===== src/rtl/mips_pkg.sv =====
// Shared types and constants for the mipscpu instruction source.
package mips_pkg;

    localparam int INSTR_W                  = 32;
    localparam int DEFAULT_CYCLES_PER_INSTR = 4;

    typedef enum logic [1:0] {
        IDLE,
        ISSUE,
        HOLD
    } seq_state_t;

endpackage


===== src/rtl/instr_buffer.sv =====
// Program store: one synchronous write port, one asynchronous read port.
// Contents are deliberately not reset; a fresh program is loaded after reset.
module instr_buffer
    import mips_pkg::*;
#(
    parameter int DEPTH = 16,
    parameter int AW    = $clog2(DEPTH)
) (
    input  logic               clock,
    input  logic               wr_en,
    input  logic [AW-1:0]      wr_addr,
    input  logic [INSTR_W-1:0] wr_data,
    input  logic [AW-1:0]      rd_addr,
    output logic [INSTR_W-1:0] rd_data
);

    logic [INSTR_W-1:0] mem [DEPTH];

    always_ff @(posedge clock) begin
        if (wr_en) begin
            mem[wr_addr] <= wr_data;
        end
    end

    assign rd_data = mem[rd_addr];

endmodule


===== src/rtl/instr_sequencer.sv =====
// Buffers a program of instruction words and replays them to mipscpu,
// one newinstr strobe every CYCLES_PER_INSTR cycles.
//
// state | meaning
// IDLE  | loading / clearing allowed, waiting for start
// ISSUE | cycle in which a new instrword is presented (newinstr high)
// HOLD  | instrword held while the CPU works through it
module instr_sequencer
    import mips_pkg::*;
#(
    parameter int DEPTH            = 16,
    parameter int CYCLES_PER_INSTR = DEFAULT_CYCLES_PER_INSTR,
    parameter int AW               = $clog2(DEPTH)
) (
    input  logic               clock,
    input  logic               reset,
    input  logic               load_valid,
    input  logic [INSTR_W-1:0] load_word,
    output logic               load_ready,
    input  logic               clear,
    input  logic               start,
    input  logic               stop,
    output logic [INSTR_W-1:0] instrword,
    output logic               newinstr,
    output logic               busy,
    output logic               done,
    output logic [AW:0]        count,
    output logic [AW-1:0]      pc
);

    localparam int TW = (CYCLES_PER_INSTR > 1) ? $clog2(CYCLES_PER_INSTR) : 1;
    localparam logic [TW-1:0] TIMER_LOAD = TW'(CYCLES_PER_INSTR - 1);

    seq_state_t         state, state_nx;
    logic [TW-1:0]      timer, timer_nx;
    logic [AW:0]        count_nx;
    logic [AW-1:0]      pc_nx;
    logic [INSTR_W-1:0] instrword_nx;
    logic               newinstr_nx, busy_nx, done_nx;
    logic               wr_en;
    logic [AW-1:0]      rd_addr;
    logic [INSTR_W-1:0] rd_data;
    logic               last_word;

    instr_buffer #(
        .DEPTH (DEPTH),
        .AW    (AW)
    ) u_buffer (
        .clock   (clock),
        .wr_en   (wr_en),
        .wr_addr (count[AW-1:0]),
        .wr_data (load_word),
        .rd_addr (rd_addr),
        .rd_data (rd_data)
    );

    assign load_ready = (state == IDLE) && (count < (AW+1)'(DEPTH));
    assign last_word  = ({1'b0, pc} == (count - (AW+1)'(1)));
    // In IDLE the only word ever fetched is word 0; while replaying it is the next one.
    assign rd_addr    = (state == IDLE) ? '0 : (pc + AW'(1));

    always_comb begin
        state_nx     = state;
        timer_nx     = timer;
        count_nx     = count;
        pc_nx        = pc;
        instrword_nx = instrword;
        newinstr_nx  = 1'b0;
        busy_nx      = busy;
        done_nx      = 1'b0;
        wr_en        = 1'b0;
        case (state)
            IDLE: begin
                if (clear) begin
                    count_nx = '0;
                end else if (load_valid && load_ready) begin
                    wr_en    = 1'b1;
                    count_nx = count + (AW+1)'(1);
                end
                if (start) begin
                    if (count != '0) begin
                        state_nx     = ISSUE;
                        pc_nx        = '0;
                        instrword_nx = rd_data;
                        newinstr_nx  = 1'b1;
                        busy_nx      = 1'b1;
                        timer_nx     = TIMER_LOAD;
                    end else begin
                        done_nx = 1'b1;
                    end
                end
            end
            ISSUE, HOLD: begin
                if (stop) begin
                    state_nx = IDLE;
                    busy_nx  = 1'b0;
                end else if (timer != '0) begin
                    timer_nx = timer - TW'(1);
                    state_nx = HOLD;
                end else if (last_word) begin
                    state_nx = IDLE;
                    busy_nx  = 1'b0;
                    done_nx  = 1'b1;
                end else begin
                    state_nx     = ISSUE;
                    pc_nx        = pc + AW'(1);
                    instrword_nx = rd_data;
                    newinstr_nx  = 1'b1;
                    timer_nx     = TIMER_LOAD;
                end
            end
            default: begin
                state_nx = IDLE;
                busy_nx  = 1'b0;
            end
        endcase
    end

    always_ff @(posedge clock or negedge reset) begin
        if (!reset) begin
            state     <= IDLE;
            timer     <= '0;
            count     <= '0;
            pc        <= '0;
            instrword <= '0;
            newinstr  <= 1'b0;
            busy      <= 1'b0;
            done      <= 1'b0;
        end else begin
            state     <= state_nx;
            timer     <= timer_nx;
            count     <= count_nx;
            pc        <= pc_nx;
            instrword <= instrword_nx;
            newinstr  <= newinstr_nx;
            busy      <= busy_nx;
            done      <= done_nx;
        end
    end

endmodule


===== config.mk =====
export PLATFORM = ihp-sg13g2
export DESIGN_NAME = instr_sequencer
export DESIGN_NICKNAME = d
export VERILOG_FILES = /design/src/rtl/mips_pkg.sv /design/src/rtl/instr_buffer.sv /design/src/rtl/instr_sequencer.sv
export SDC_FILE = /design/constraint.sdc
export NUM_CORES = 1
export LEC_CHECK = 0
export CAP_MARGIN = 0
export CORE_UTILIZATION = 30
export DETAILED_ROUTE_END_ITERATION = 10
export DONT_BUFFER_PORTS = 1
export PLACE_DENSITY_LB_ADDON = 0.08
export SYNTH_ARGS = -nofsm -noshare
export SYNTH_HDL_FRONTEND = slang
export SYNTH_SLANG_ARGS = --single-unit

===== constraint.sdc =====
create_clock -name clock -period 1.4 [get_ports clock]
set_input_delay 0.14 -clock clock [delete_from_list [all_inputs] [get_ports clock]]
set_output_delay 0.14 -clock clock [all_outputs]
set_load 0.03 [all_outputs]

==> impl_metrics.prom, run 1 <==
# TYPE chip_impl_metric gauge
chip_impl_metric{name="grt_pass1_vias",unit=""} 22274
chip_impl_metric{name="gp_congestion",unit=""} 0.453
chip_impl_metric{name="worst_pin_slew",unit="ps"} 651
chip_impl_info{name="cell_chain_of_the_critical_path",value="buf_1, nand4_1, and2_2, buf_8, buf_4, buf_8, buf_8, a221oi_1, and3_1, or4_1, mux2_1"} 1
chip_impl_metric{name="clock_transition_at_the_registers_of_the_reported_paths",unit="ps"} 30
chip_impl_metric{name="syn_inst",unit=""} 2516
chip_impl_metric{name="post-synth-top-area-fraction",unit=""} 0.524
chip_impl_info{name="timing.rr.end",value="instrword[8]$_DFFE_PN0P_"} 1
chip_impl_metric{name="pins_over_slew_limit",unit=""} 0
chip_impl_metric{name="synth.cell_area",unit="um2"} 52300
chip_impl_metric{name="postLayoutCellArea",unit="um2"} 71800
chip_impl_metric{name="grt_antenna_before_repair",unit=""} 2
chip_impl_info{name="netlist.top_cell.by_area",value="dfrbpq_1"} 1
chip_impl_metric{name="route.metal3.wl",unit="um"} 58600
chip_impl_metric{name="layout-drive-gt1-share",unit=""} 0.198
chip_impl_metric{name="worst-path-buf-inv",unit=""} 5
chip_impl_metric{name="io_pins",unit=""} 83
chip_impl_info{name="synth_most_common_cell",value="mux2_1"} 1
chip_impl_metric{name="dr_total_vias",unit=""} 21361
chip_impl_info{name="crit_path_frequent_cell",value="buf_8"} 1
chip_impl_metric{name="clock_latency_of_the_later_clocked_register_in_the_worst_skew_pair",unit="ps"} 350
chip_impl_info{name="timing.critical_path.to_type",value="register"} 1
chip_impl_metric{name="nets",unit=""} 3568
chip_impl_metric{name="finalWorstSetupSlack",unit="ps"} -177
chip_impl_metric{name="final.min_clock_period",unit="ps"} 1580
chip_impl_info{name="outcome",value="complete, but fails checks"} 1
chip_impl_metric{name="vdd.ir_drop.worst",unit="mV"} 12.3
chip_impl_info{name="whs_endpoint",value="state[0]$_DFFE_PN0P_"} 1
chip_impl_metric{name="dr_wl_metal4",unit="um"} 1860
chip_impl_info{name="critical_path.startpoint_type",value="register"} 1
chip_impl_info{name="rsz_0062_raised_after_global_routing",value="true"} 1
chip_impl_info{name="synthTopCellsByCount",value="mux2_1, dfrbpq_1, buf_1, o21ai_1, a21oi_1"} 1
chip_impl_metric{name="ys_ff_latch",unit=""} 560
chip_impl_metric{name="setup_tns",unit="ps"} -24100
chip_impl_metric{name="rows",unit=""} 110
chip_impl_info{name="min-delay-path-class",value="in2reg"} 1
chip_impl_metric{name="route.final.wire_length",unit="um"} 132000
chip_impl_info{name="timing.hold.worst.start",value="stop"} 1
chip_impl_metric{name="tritoncts.num_buffers",unit=""} 87
chip_impl_info{name="root_buffer_selected_by_cts",value="buf_16"} 1
chip_impl_metric{name="postRouteAntennaNets",unit=""} 0
chip_impl_metric{name="die_height",unit="um"} 453
chip_impl_metric{name="finalHoldViolations",unit=""} 0
chip_impl_metric{name="pins_over_their_fanout_limit",unit=""} 1
chip_impl_metric{name="worst_ep_arrival_time",unit="ps"} 1800
chip_impl_metric{name="finalSetupViolCount",unit=""} 500
chip_impl_metric{name="maximum_number_of_pins_on_one_net_before_global_route_repair",unit=""} 23
chip_impl_metric{name="cap_viol_max_count",unit=""} 0
chip_impl_metric{name="detailedPlacementHpwl",unit="um"} 91500
chip_impl_metric{name="layout_overhead_on_the_synthesized_area",unit="%"} 37.2
chip_impl_metric{name="route.detailed.vias_per_inst",unit=""} 6.04
chip_impl_metric{name="grt_overflow_total",unit=""} 0
chip_impl_metric{name="reg2reg_setup_slack",unit="ps"} -180
chip_impl_metric{name="h_tree_depth",unit=""} 4
chip_impl_metric{name="multi_input_area",unit="um2"} 21100
chip_impl_metric{name="period_share",unit=""} 1.13
chip_impl_metric{name="area.sequential",unit="um2"} 27500
chip_impl_metric{name="worst_case_headroom_to_the_max_slew_limit",unit=""} 0.740
chip_impl_metric{name="cts.sink_count",unit=""} 560
chip_impl_metric{name="grt_first_pass_wirelength",unit="um"} 183000
chip_impl_metric{name="detailed_router_s_first_iteration_violation_count",unit=""} 929
chip_impl_metric{name="critical_path_required",unit="ps"} 1630
chip_impl_metric{name="ys_types",unit=""} 35
chip_impl_info{name="crit_family",value="simple AND/OR/NAND/NOR gates"} 1
chip_impl_info{name="critical_path.reg2reg.startpoint",value="pc[2]$_DFFE_PN0P_"} 1
chip_impl_info{name="violations",value="max-fanout violations, negative setup slack"} 1
chip_impl_metric{name="nFillCells",unit=""} 10235
chip_impl_metric{name="postPlaceCellArea",unit="um2"} 59700
chip_impl_metric{name="clockBufferDepth",unit=""} 3
chip_impl_metric{name="register_area_share_after_synthesis",unit=""} 0.524
chip_impl_metric{name="crit_fanout",unit=""} 7
chip_impl_metric{name="die_x",unit="um"} 453
chip_impl_info{name="crit_path_max_delay_cell_type",value="dfrbpq_2"} 1
chip_impl_metric{name="finClkSkew",unit="ps"} 12.0
chip_impl_metric{name="ys.warnings.count",unit=""} 1
chip_impl_metric{name="route.detailed.drc",unit=""} 0
chip_impl_metric{name="timing.reg2reg.worst_path_depth",unit=""} 11
chip_impl_metric{name="static-leakage-power",unit="nW"} 6960
chip_impl_metric{name="drt-metal2-wl",unit="um"} 71300
chip_impl_metric{name="syn-mean-instance-area",unit="um2"} 20.8
chip_impl_metric{name="tap_cells",unit=""} 0
chip_impl_metric{name="drt_first_pass_iters",unit=""} 5
chip_impl_metric{name="worst_hold_path.num_cells",unit=""} 4
chip_impl_metric{name="core_region_area",unit="um2"} 173000
chip_impl_metric{name="total_power",unit="mW"} 59.5
chip_impl_metric{name="floorplan.die_area",unit="um2"} 205000
chip_impl_info{name="tritoncts",value="done"} 1
chip_impl_metric{name="start_util",unit=""} 0.302
chip_impl_metric{name="count_of_buffers_from_port_buffering",unit=""} 0
chip_impl_info{name="timing_worst_setup_path_type",value="reg2reg"} 1
chip_impl_info{name="synth_ff_type",value="dfrbpq_1"} 1
chip_impl_metric{name="globalRouteTotalUtil",unit=""} 0.0794
chip_impl_metric{name="worst_path_largest_cell_delay",unit="ps"} 220
chip_impl_info{name="synth_top_cells_by_area",value="dfrbpq_1, mux2_1, a221oi_1"} 1
chip_impl_metric{name="achievable-frequency",unit="MHz"} 634
chip_impl_metric{name="power_density",unit="nW/um2"} 829
chip_impl_metric{name="detail_route.wl_per_cell",unit="um"} 37.2
## per-stage QoR
| stage | util | cells | hold slack, ps | setup WS (ps) |
|---|---|---|---|---|
| 2_1_floorplan | - | 3027 | 199 | 6.02 |
| 3_3_place_gp | 0.344 | 3218 | 203 | -249 |
| 3_5_place_dp | 0.344 | 3221 | 202 | -292 |
| 4_1_cts | 0.399 | 3438 | 73.6 | -171 |
| 5_1_grt | 0.414 | 3538 | 53.3 | -283 |
| 6_report | 0.414 | 3539 | 141 | -177 |
## worst max-delay path by stage
stage | startpoint | to | slack [ps] | cells past startpoint
floorplan | pc[0]$_DFFE_PN0P_ | instrword[6]$_DFFE_PN0P_ | 6 | 9
CTS | pc[0]$_DFFE_PN0P_ | instrword[2]$_DFFE_PN0P_ | -170 | 9
finish | pc[2]$_DFFE_PN0P_ | instrword[8]$_DFFE_PN0P_ | -180 | 11
global route | pc[2]$_DFFE_PN0P_ | instrword[10]$_DFFE_PN0P_ | -280 | 10
detailed placement | pc[0]$_DFFE_PN0P_ | instrword[25]$_DFFE_PN0P_ | -290 | 11
global placement | state[0]$_DFFE_PN0P_ | instrword[2]$_DFFE_PN0P_ | -250 | 10
## where the power goes
group          switching [mW]  total, mW  internal, mW
Combinational            7.41       16.8          9.35
Clock                    5.21       15.3          10.1
Sequential               1.66       27.5          25.8
## tightest hold or removal path, cell delays in order
cell	delay (ps)
nor2_1	30
nor2b_2	80
buf_2	150
nor3_1	50
## registers in the layout (all words and copies together), names as in the netlist
signal        cells
u_buffer.mem    512
pc                4
done              1
state             2
newinstr          1
count             5
timer             2
busy              1
instrword        32
## metal layers
layer | vias up | part of all wire | track usage
Metal1 | 11082 | - | -
Metal4 | 4 | 0.014 | 0.000162
Metal2 | 9994 | 0.54 | 0.193
Metal5 | - | 0.00016 | 0
Metal3 | 281 | 0.44 | 0.130
## timing repair
action                                 4_1_cts  5_1_grt
pin swaps                                  117       72
endpoints found under the hold margin      542        0
setup buffers                               96       34
hold buffers                                41        0
gates resized for setup                    384      185
setup endpoints to repair                  480      561
## cells in the final DEF, fill, tap and decap left out, types with 41 or more instances in the layout
cell,instances
buf_8,178
mux2_1,579
a221oi_1,98
buf_16,233
nor4_1,103
dfrbpq_1,551
a21oi_1,109
buf_1,239
o21ai_1,138
dlygate4sd3_1,41
buf_4,55
buf_2,86
and2_1,65
tiehi,512
or4_1,65
inv_1,134
## kinds of logic after synthesis
logic type	Yosys count	share of synthesized area
mux	579	0.201
xor+xnor	8	0.00222
other cells	1	0.000139
buf+inv	458	0.0872
compound gates	409	0.0835
flops	560	0.524
simple gates	501	0.102
## cell type report
cell class	instances	area share
multi-input cells	1497	0.294
clock buffers	97	0.0613
flip-flops and latches	560	0.382
tie cells	512	0.0517
repair buffers	735	0.200
inverters	137	0.0105
diodes	1	0.0000758
Power figures use the tool's default switching activity.
==> run 2, diff against run 1 <==
- CELL_PAD_IN_SITES_DETAIL_PLACEMENT: default -> 2
- CELL_PAD_IN_SITES_GLOBAL_PLACEMENT: default -> 2
==> run 2 against run 1 <==
The run ends with negative hold slack, max-fanout violations, negative setup slack unresolved. Final area increased by 0.10%. Register-to-register slack got worse by 40 ps. Worst hold slack worse by 210 ps. Critical path type unchanged.
==> impl_metrics.prom, run 2 (synthesis results as in run 1) <==
# TYPE chip_impl_metric gauge
chip_impl_metric{name="setup_tns",unit="ps"} -37890
chip_impl_metric{name="finalSetupViolCount",unit=""} 542
chip_impl_metric{name="cap_viol_max_count",unit=""} 0
chip_impl_metric{name="grt_overflow_total",unit=""} 0
chip_impl_info{name="crit_path_max_delay_cell_type",value="a221oi_1"} 1
chip_impl_metric{name="cts.sink_count",unit=""} 560
chip_impl_info{name="tritoncts",value="done"} 1
chip_impl_metric{name="number_of_flip_flops_in_the_largest_register",unit=""} 512
chip_impl_metric{name="die_x",unit="um"} 453
chip_impl_metric{name="final.min_clock_period",unit="ps"} 1610
chip_impl_metric{name="postRouteAntennaNets",unit=""} 0
chip_impl_metric{name="detail_route.wl_per_cell",unit="um"} 40.5
chip_impl_metric{name="pins_over_slew_limit",unit=""} 0
chip_impl_metric{name="layout_overhead_on_the_synthesized_area",unit="%"} 37.3
chip_impl_metric{name="clock_latency_of_the_later_clocked_register_in_the_worst_skew_pair",unit="ps"} 350
chip_impl_info{name="outcome",value="complete, but fails checks"} 1
chip_impl_metric{name="period_share",unit=""} 1.15
chip_impl_metric{name="static-leakage-power",unit="nW"} 6930
chip_impl_metric{name="grt_first_pass_wirelength",unit="um"} 203000
chip_impl_metric{name="h_tree_depth",unit=""} 4
chip_impl_metric{name="grt_pass1_vias",unit=""} 23947
chip_impl_metric{name="tap_cells",unit=""} 0
chip_impl_info{name="reg_top3",value="u_buffer.mem x512, instrword x32, count x5"} 1
chip_impl_metric{name="postPlaceCellArea",unit="um2"} 60500
chip_impl_metric{name="detailedPlacementHpwl",unit="um"} 101000
chip_impl_metric{name="critical_path_required",unit="ps"} 1630
chip_impl_metric{name="globalRouteTotalUtil",unit=""} 0.0876
chip_impl_metric{name="worst-path-buf-inv",unit=""} 5
chip_impl_metric{name="tritoncts.num_buffers",unit=""} 87
chip_impl_info{name="most_common_library_cell_in_the_layout_ignoring_fill_and_taps",value="mux2_1"} 1
chip_impl_info{name="violations",value="negative hold slack, max-fanout violations, negative setup slack"} 1
chip_impl_metric{name="detailed_router_s_first_iteration_violation_count",unit=""} 940
chip_impl_metric{name="worst_pin_slew",unit="ps"} 386
chip_impl_metric{name="clock_transition_at_the_registers_of_the_reported_paths",unit="ps"} 30
chip_impl_metric{name="worst_case_headroom_to_the_max_slew_limit",unit=""} 0.846
chip_impl_metric{name="worst_ep_arrival_time",unit="ps"} 1850
chip_impl_metric{name="antenna_cells",unit=""} 0
chip_impl_metric{name="finalWorstSetupSlack",unit="ps"} -214
chip_impl_metric{name="gp_congestion",unit=""} 0.449
chip_impl_info{name="min-delay-path-class",value="in2async"} 1
chip_impl_metric{name="nets",unit=""} 3591
chip_impl_metric{name="finalHoldViolations",unit=""} 11
chip_impl_metric{name="maximum_number_of_pins_on_one_net_before_global_route_repair",unit=""} 34
chip_impl_metric{name="finClkSkew",unit="ps"} 8.83
chip_impl_metric{name="finalHoldWorstSlack",unit="ps"} -68.9
chip_impl_metric{name="area.sequential",unit="um2"} 27500
chip_impl_metric{name="drt_first_pass_iters",unit=""} 5
chip_impl_metric{name="grt_antenna_before_repair",unit=""} 1
chip_impl_metric{name="dp_worst_setup_slack",unit="ps"} -494
chip_impl_metric{name="start_util",unit=""} 0.302
chip_impl_info{name="top_register",value="u_buffer.mem"} 1
chip_impl_metric{name="nFillCells",unit=""} 10646
chip_impl_metric{name="floorplan.die_area",unit="um2"} 205000
chip_impl_metric{name="layout-drive-gt1-share",unit=""} 0.195
chip_impl_metric{name="dr_total_vias",unit=""} 21918
chip_impl_metric{name="postLayoutCellArea",unit="um2"} 71900
chip_impl_info{name="final_cell_mix",value="mux2_1, dfrbpq_1, tiehi"} 1
chip_impl_info{name="crit_family",value="buffers and inverters"} 1
chip_impl_info{name="timing_worst_setup_path_type",value="reg2reg"} 1
chip_impl_metric{name="worst_path_largest_cell_delay",unit="ps"} 230
chip_impl_metric{name="crit_fanout",unit=""} 7
chip_impl_metric{name="route.detailed.vias_per_inst",unit=""} 6.16
chip_impl_info{name="cell_chain_of_the_critical_path",value="buf_4, nand3b_1, buf_1, a21o_1, buf_8, buf_4, buf_1, a221oi_1, and3_1, or4_1, mux2_1"} 1
chip_impl_info{name="root_buffer_selected_by_cts",value="buf_16"} 1
chip_impl_metric{name="vdd.ir_drop.worst",unit="mV"} 11.1
chip_impl_metric{name="pins_over_their_fanout_limit",unit=""} 1
chip_impl_metric{name="core_region_area",unit="um2"} 173000
chip_impl_info{name="timing.critical_path.to_type",value="register"} 1
chip_impl_metric{name="route.final.wire_length",unit="um"} 144000
chip_impl_metric{name="count_of_buffers_from_port_buffering",unit=""} 0
chip_impl_metric{name="achievable-frequency",unit="MHz"} 620
chip_impl_metric{name="clockBufferDepth",unit=""} 3
chip_impl_metric{name="io_pins",unit=""} 83
chip_impl_info{name="critical_path.startpoint_type",value="register"} 1
chip_impl_metric{name="die_height",unit="um"} 453
chip_impl_info{name="rsz_0062_raised_after_global_routing",value="true"} 1
chip_impl_metric{name="rows",unit=""} 110
chip_impl_metric{name="power_density",unit="nW/um2"} 827
chip_impl_metric{name="route.detailed.drc",unit=""} 0
chip_impl_metric{name="multi_input_area",unit="um2"} 20900
==> run 2: worst paths after layout <==
check                                               start                              to  slack [ps]  depth (start not counted)
min                                                 reset       instrword[23]$_DFFE_PN0P_         -70                          0
max in group asynchronous                           reset            timer[0]$_DFFE_PN0P_          20                          4
max reg2reg                             pc[1]$_DFFE_PN0P_       instrword[26]$_DFFE_PN0P_        -210                         11
max                                     pc[1]$_DFFE_PN0P_       instrword[26]$_DFFE_PN0P_        -210                         11
min in group clock                                   stop            state[0]$_DFFE_PN0P_         160                          4
min reg2reg                u_buffer.mem[15][21]$_DFFE_PP_  u_buffer.mem[15][21]$_DFFE_PP_         300                          2
==> run 2: power breakdown <==
part	switching, mW	total [mW]	internal, mW
clock network	5.33	15.4	10.1
registers	1.72	27.5	25.8
logic	7.63	16.5	8.91
total	14.7	59.4	44.8
==> run 2: per-stage QoR <==
stage | hold WS, ps | power, mW | util | std cells
6_report | -68.9 | 59.4 | 0.414 | 3561
5_1_grt | 5.59 | 61.9 | 0.414 | 3561
4_1_cts | 19.1 | 59.0 | 0.401 | 3458
3_5_place_dp | 207 | 42.0 | 0.349 | 3256
3_3_place_gp | 205 | 41.6 | 0.348 | 3250
2_1_floorplan | 199 | 35.2 | - | 3027
==> run 2: timing repair <==
action / 4_1_cts / 5_1_grt
hold buffers: 39 / 0
resized for setup: 362 / 174
hold endpoints to repair: 553 / 0
endpoints found under the setup margin: 537 / 565
setup buffers: 69 / 51
pin swaps: 99 / 64
==> run 2: layout make-up <==
| type | instances | share of cell area |
|---|---|---|
| flip-flops and latches | 560 | 0.382 |
| multi-input cells | 1497 | 0.291 |
| repair buffers | 758 | 0.204 |
| clock buffers | 97 | 0.0612 |
| inverters | 137 | 0.0104 |
| tie cells | 512 | 0.0517 |
==> run 2: metal layers <==
metal / up-vias / GRT usage / wire length, um
Metal5: - / 0 / 0
Metal4: 0 / 0.00101 / 2130
Metal3: 238 / 0.140 / 62500
Metal2: 10551 / 0.216 / 79600
Metal1: 11129 / - / -
==> run 2: worst register-to-register path, stage by stage, from the launching register on <==
cell and delay (ps):
dfrbpq_2 190, buf_4 120, nand3b_1 110, buf_1 90, a21o_1 120, buf_8 100, buf_4 90, buf_1 70
a221oi_1 230, and3_1 190, or4_1 90, mux2_1 90
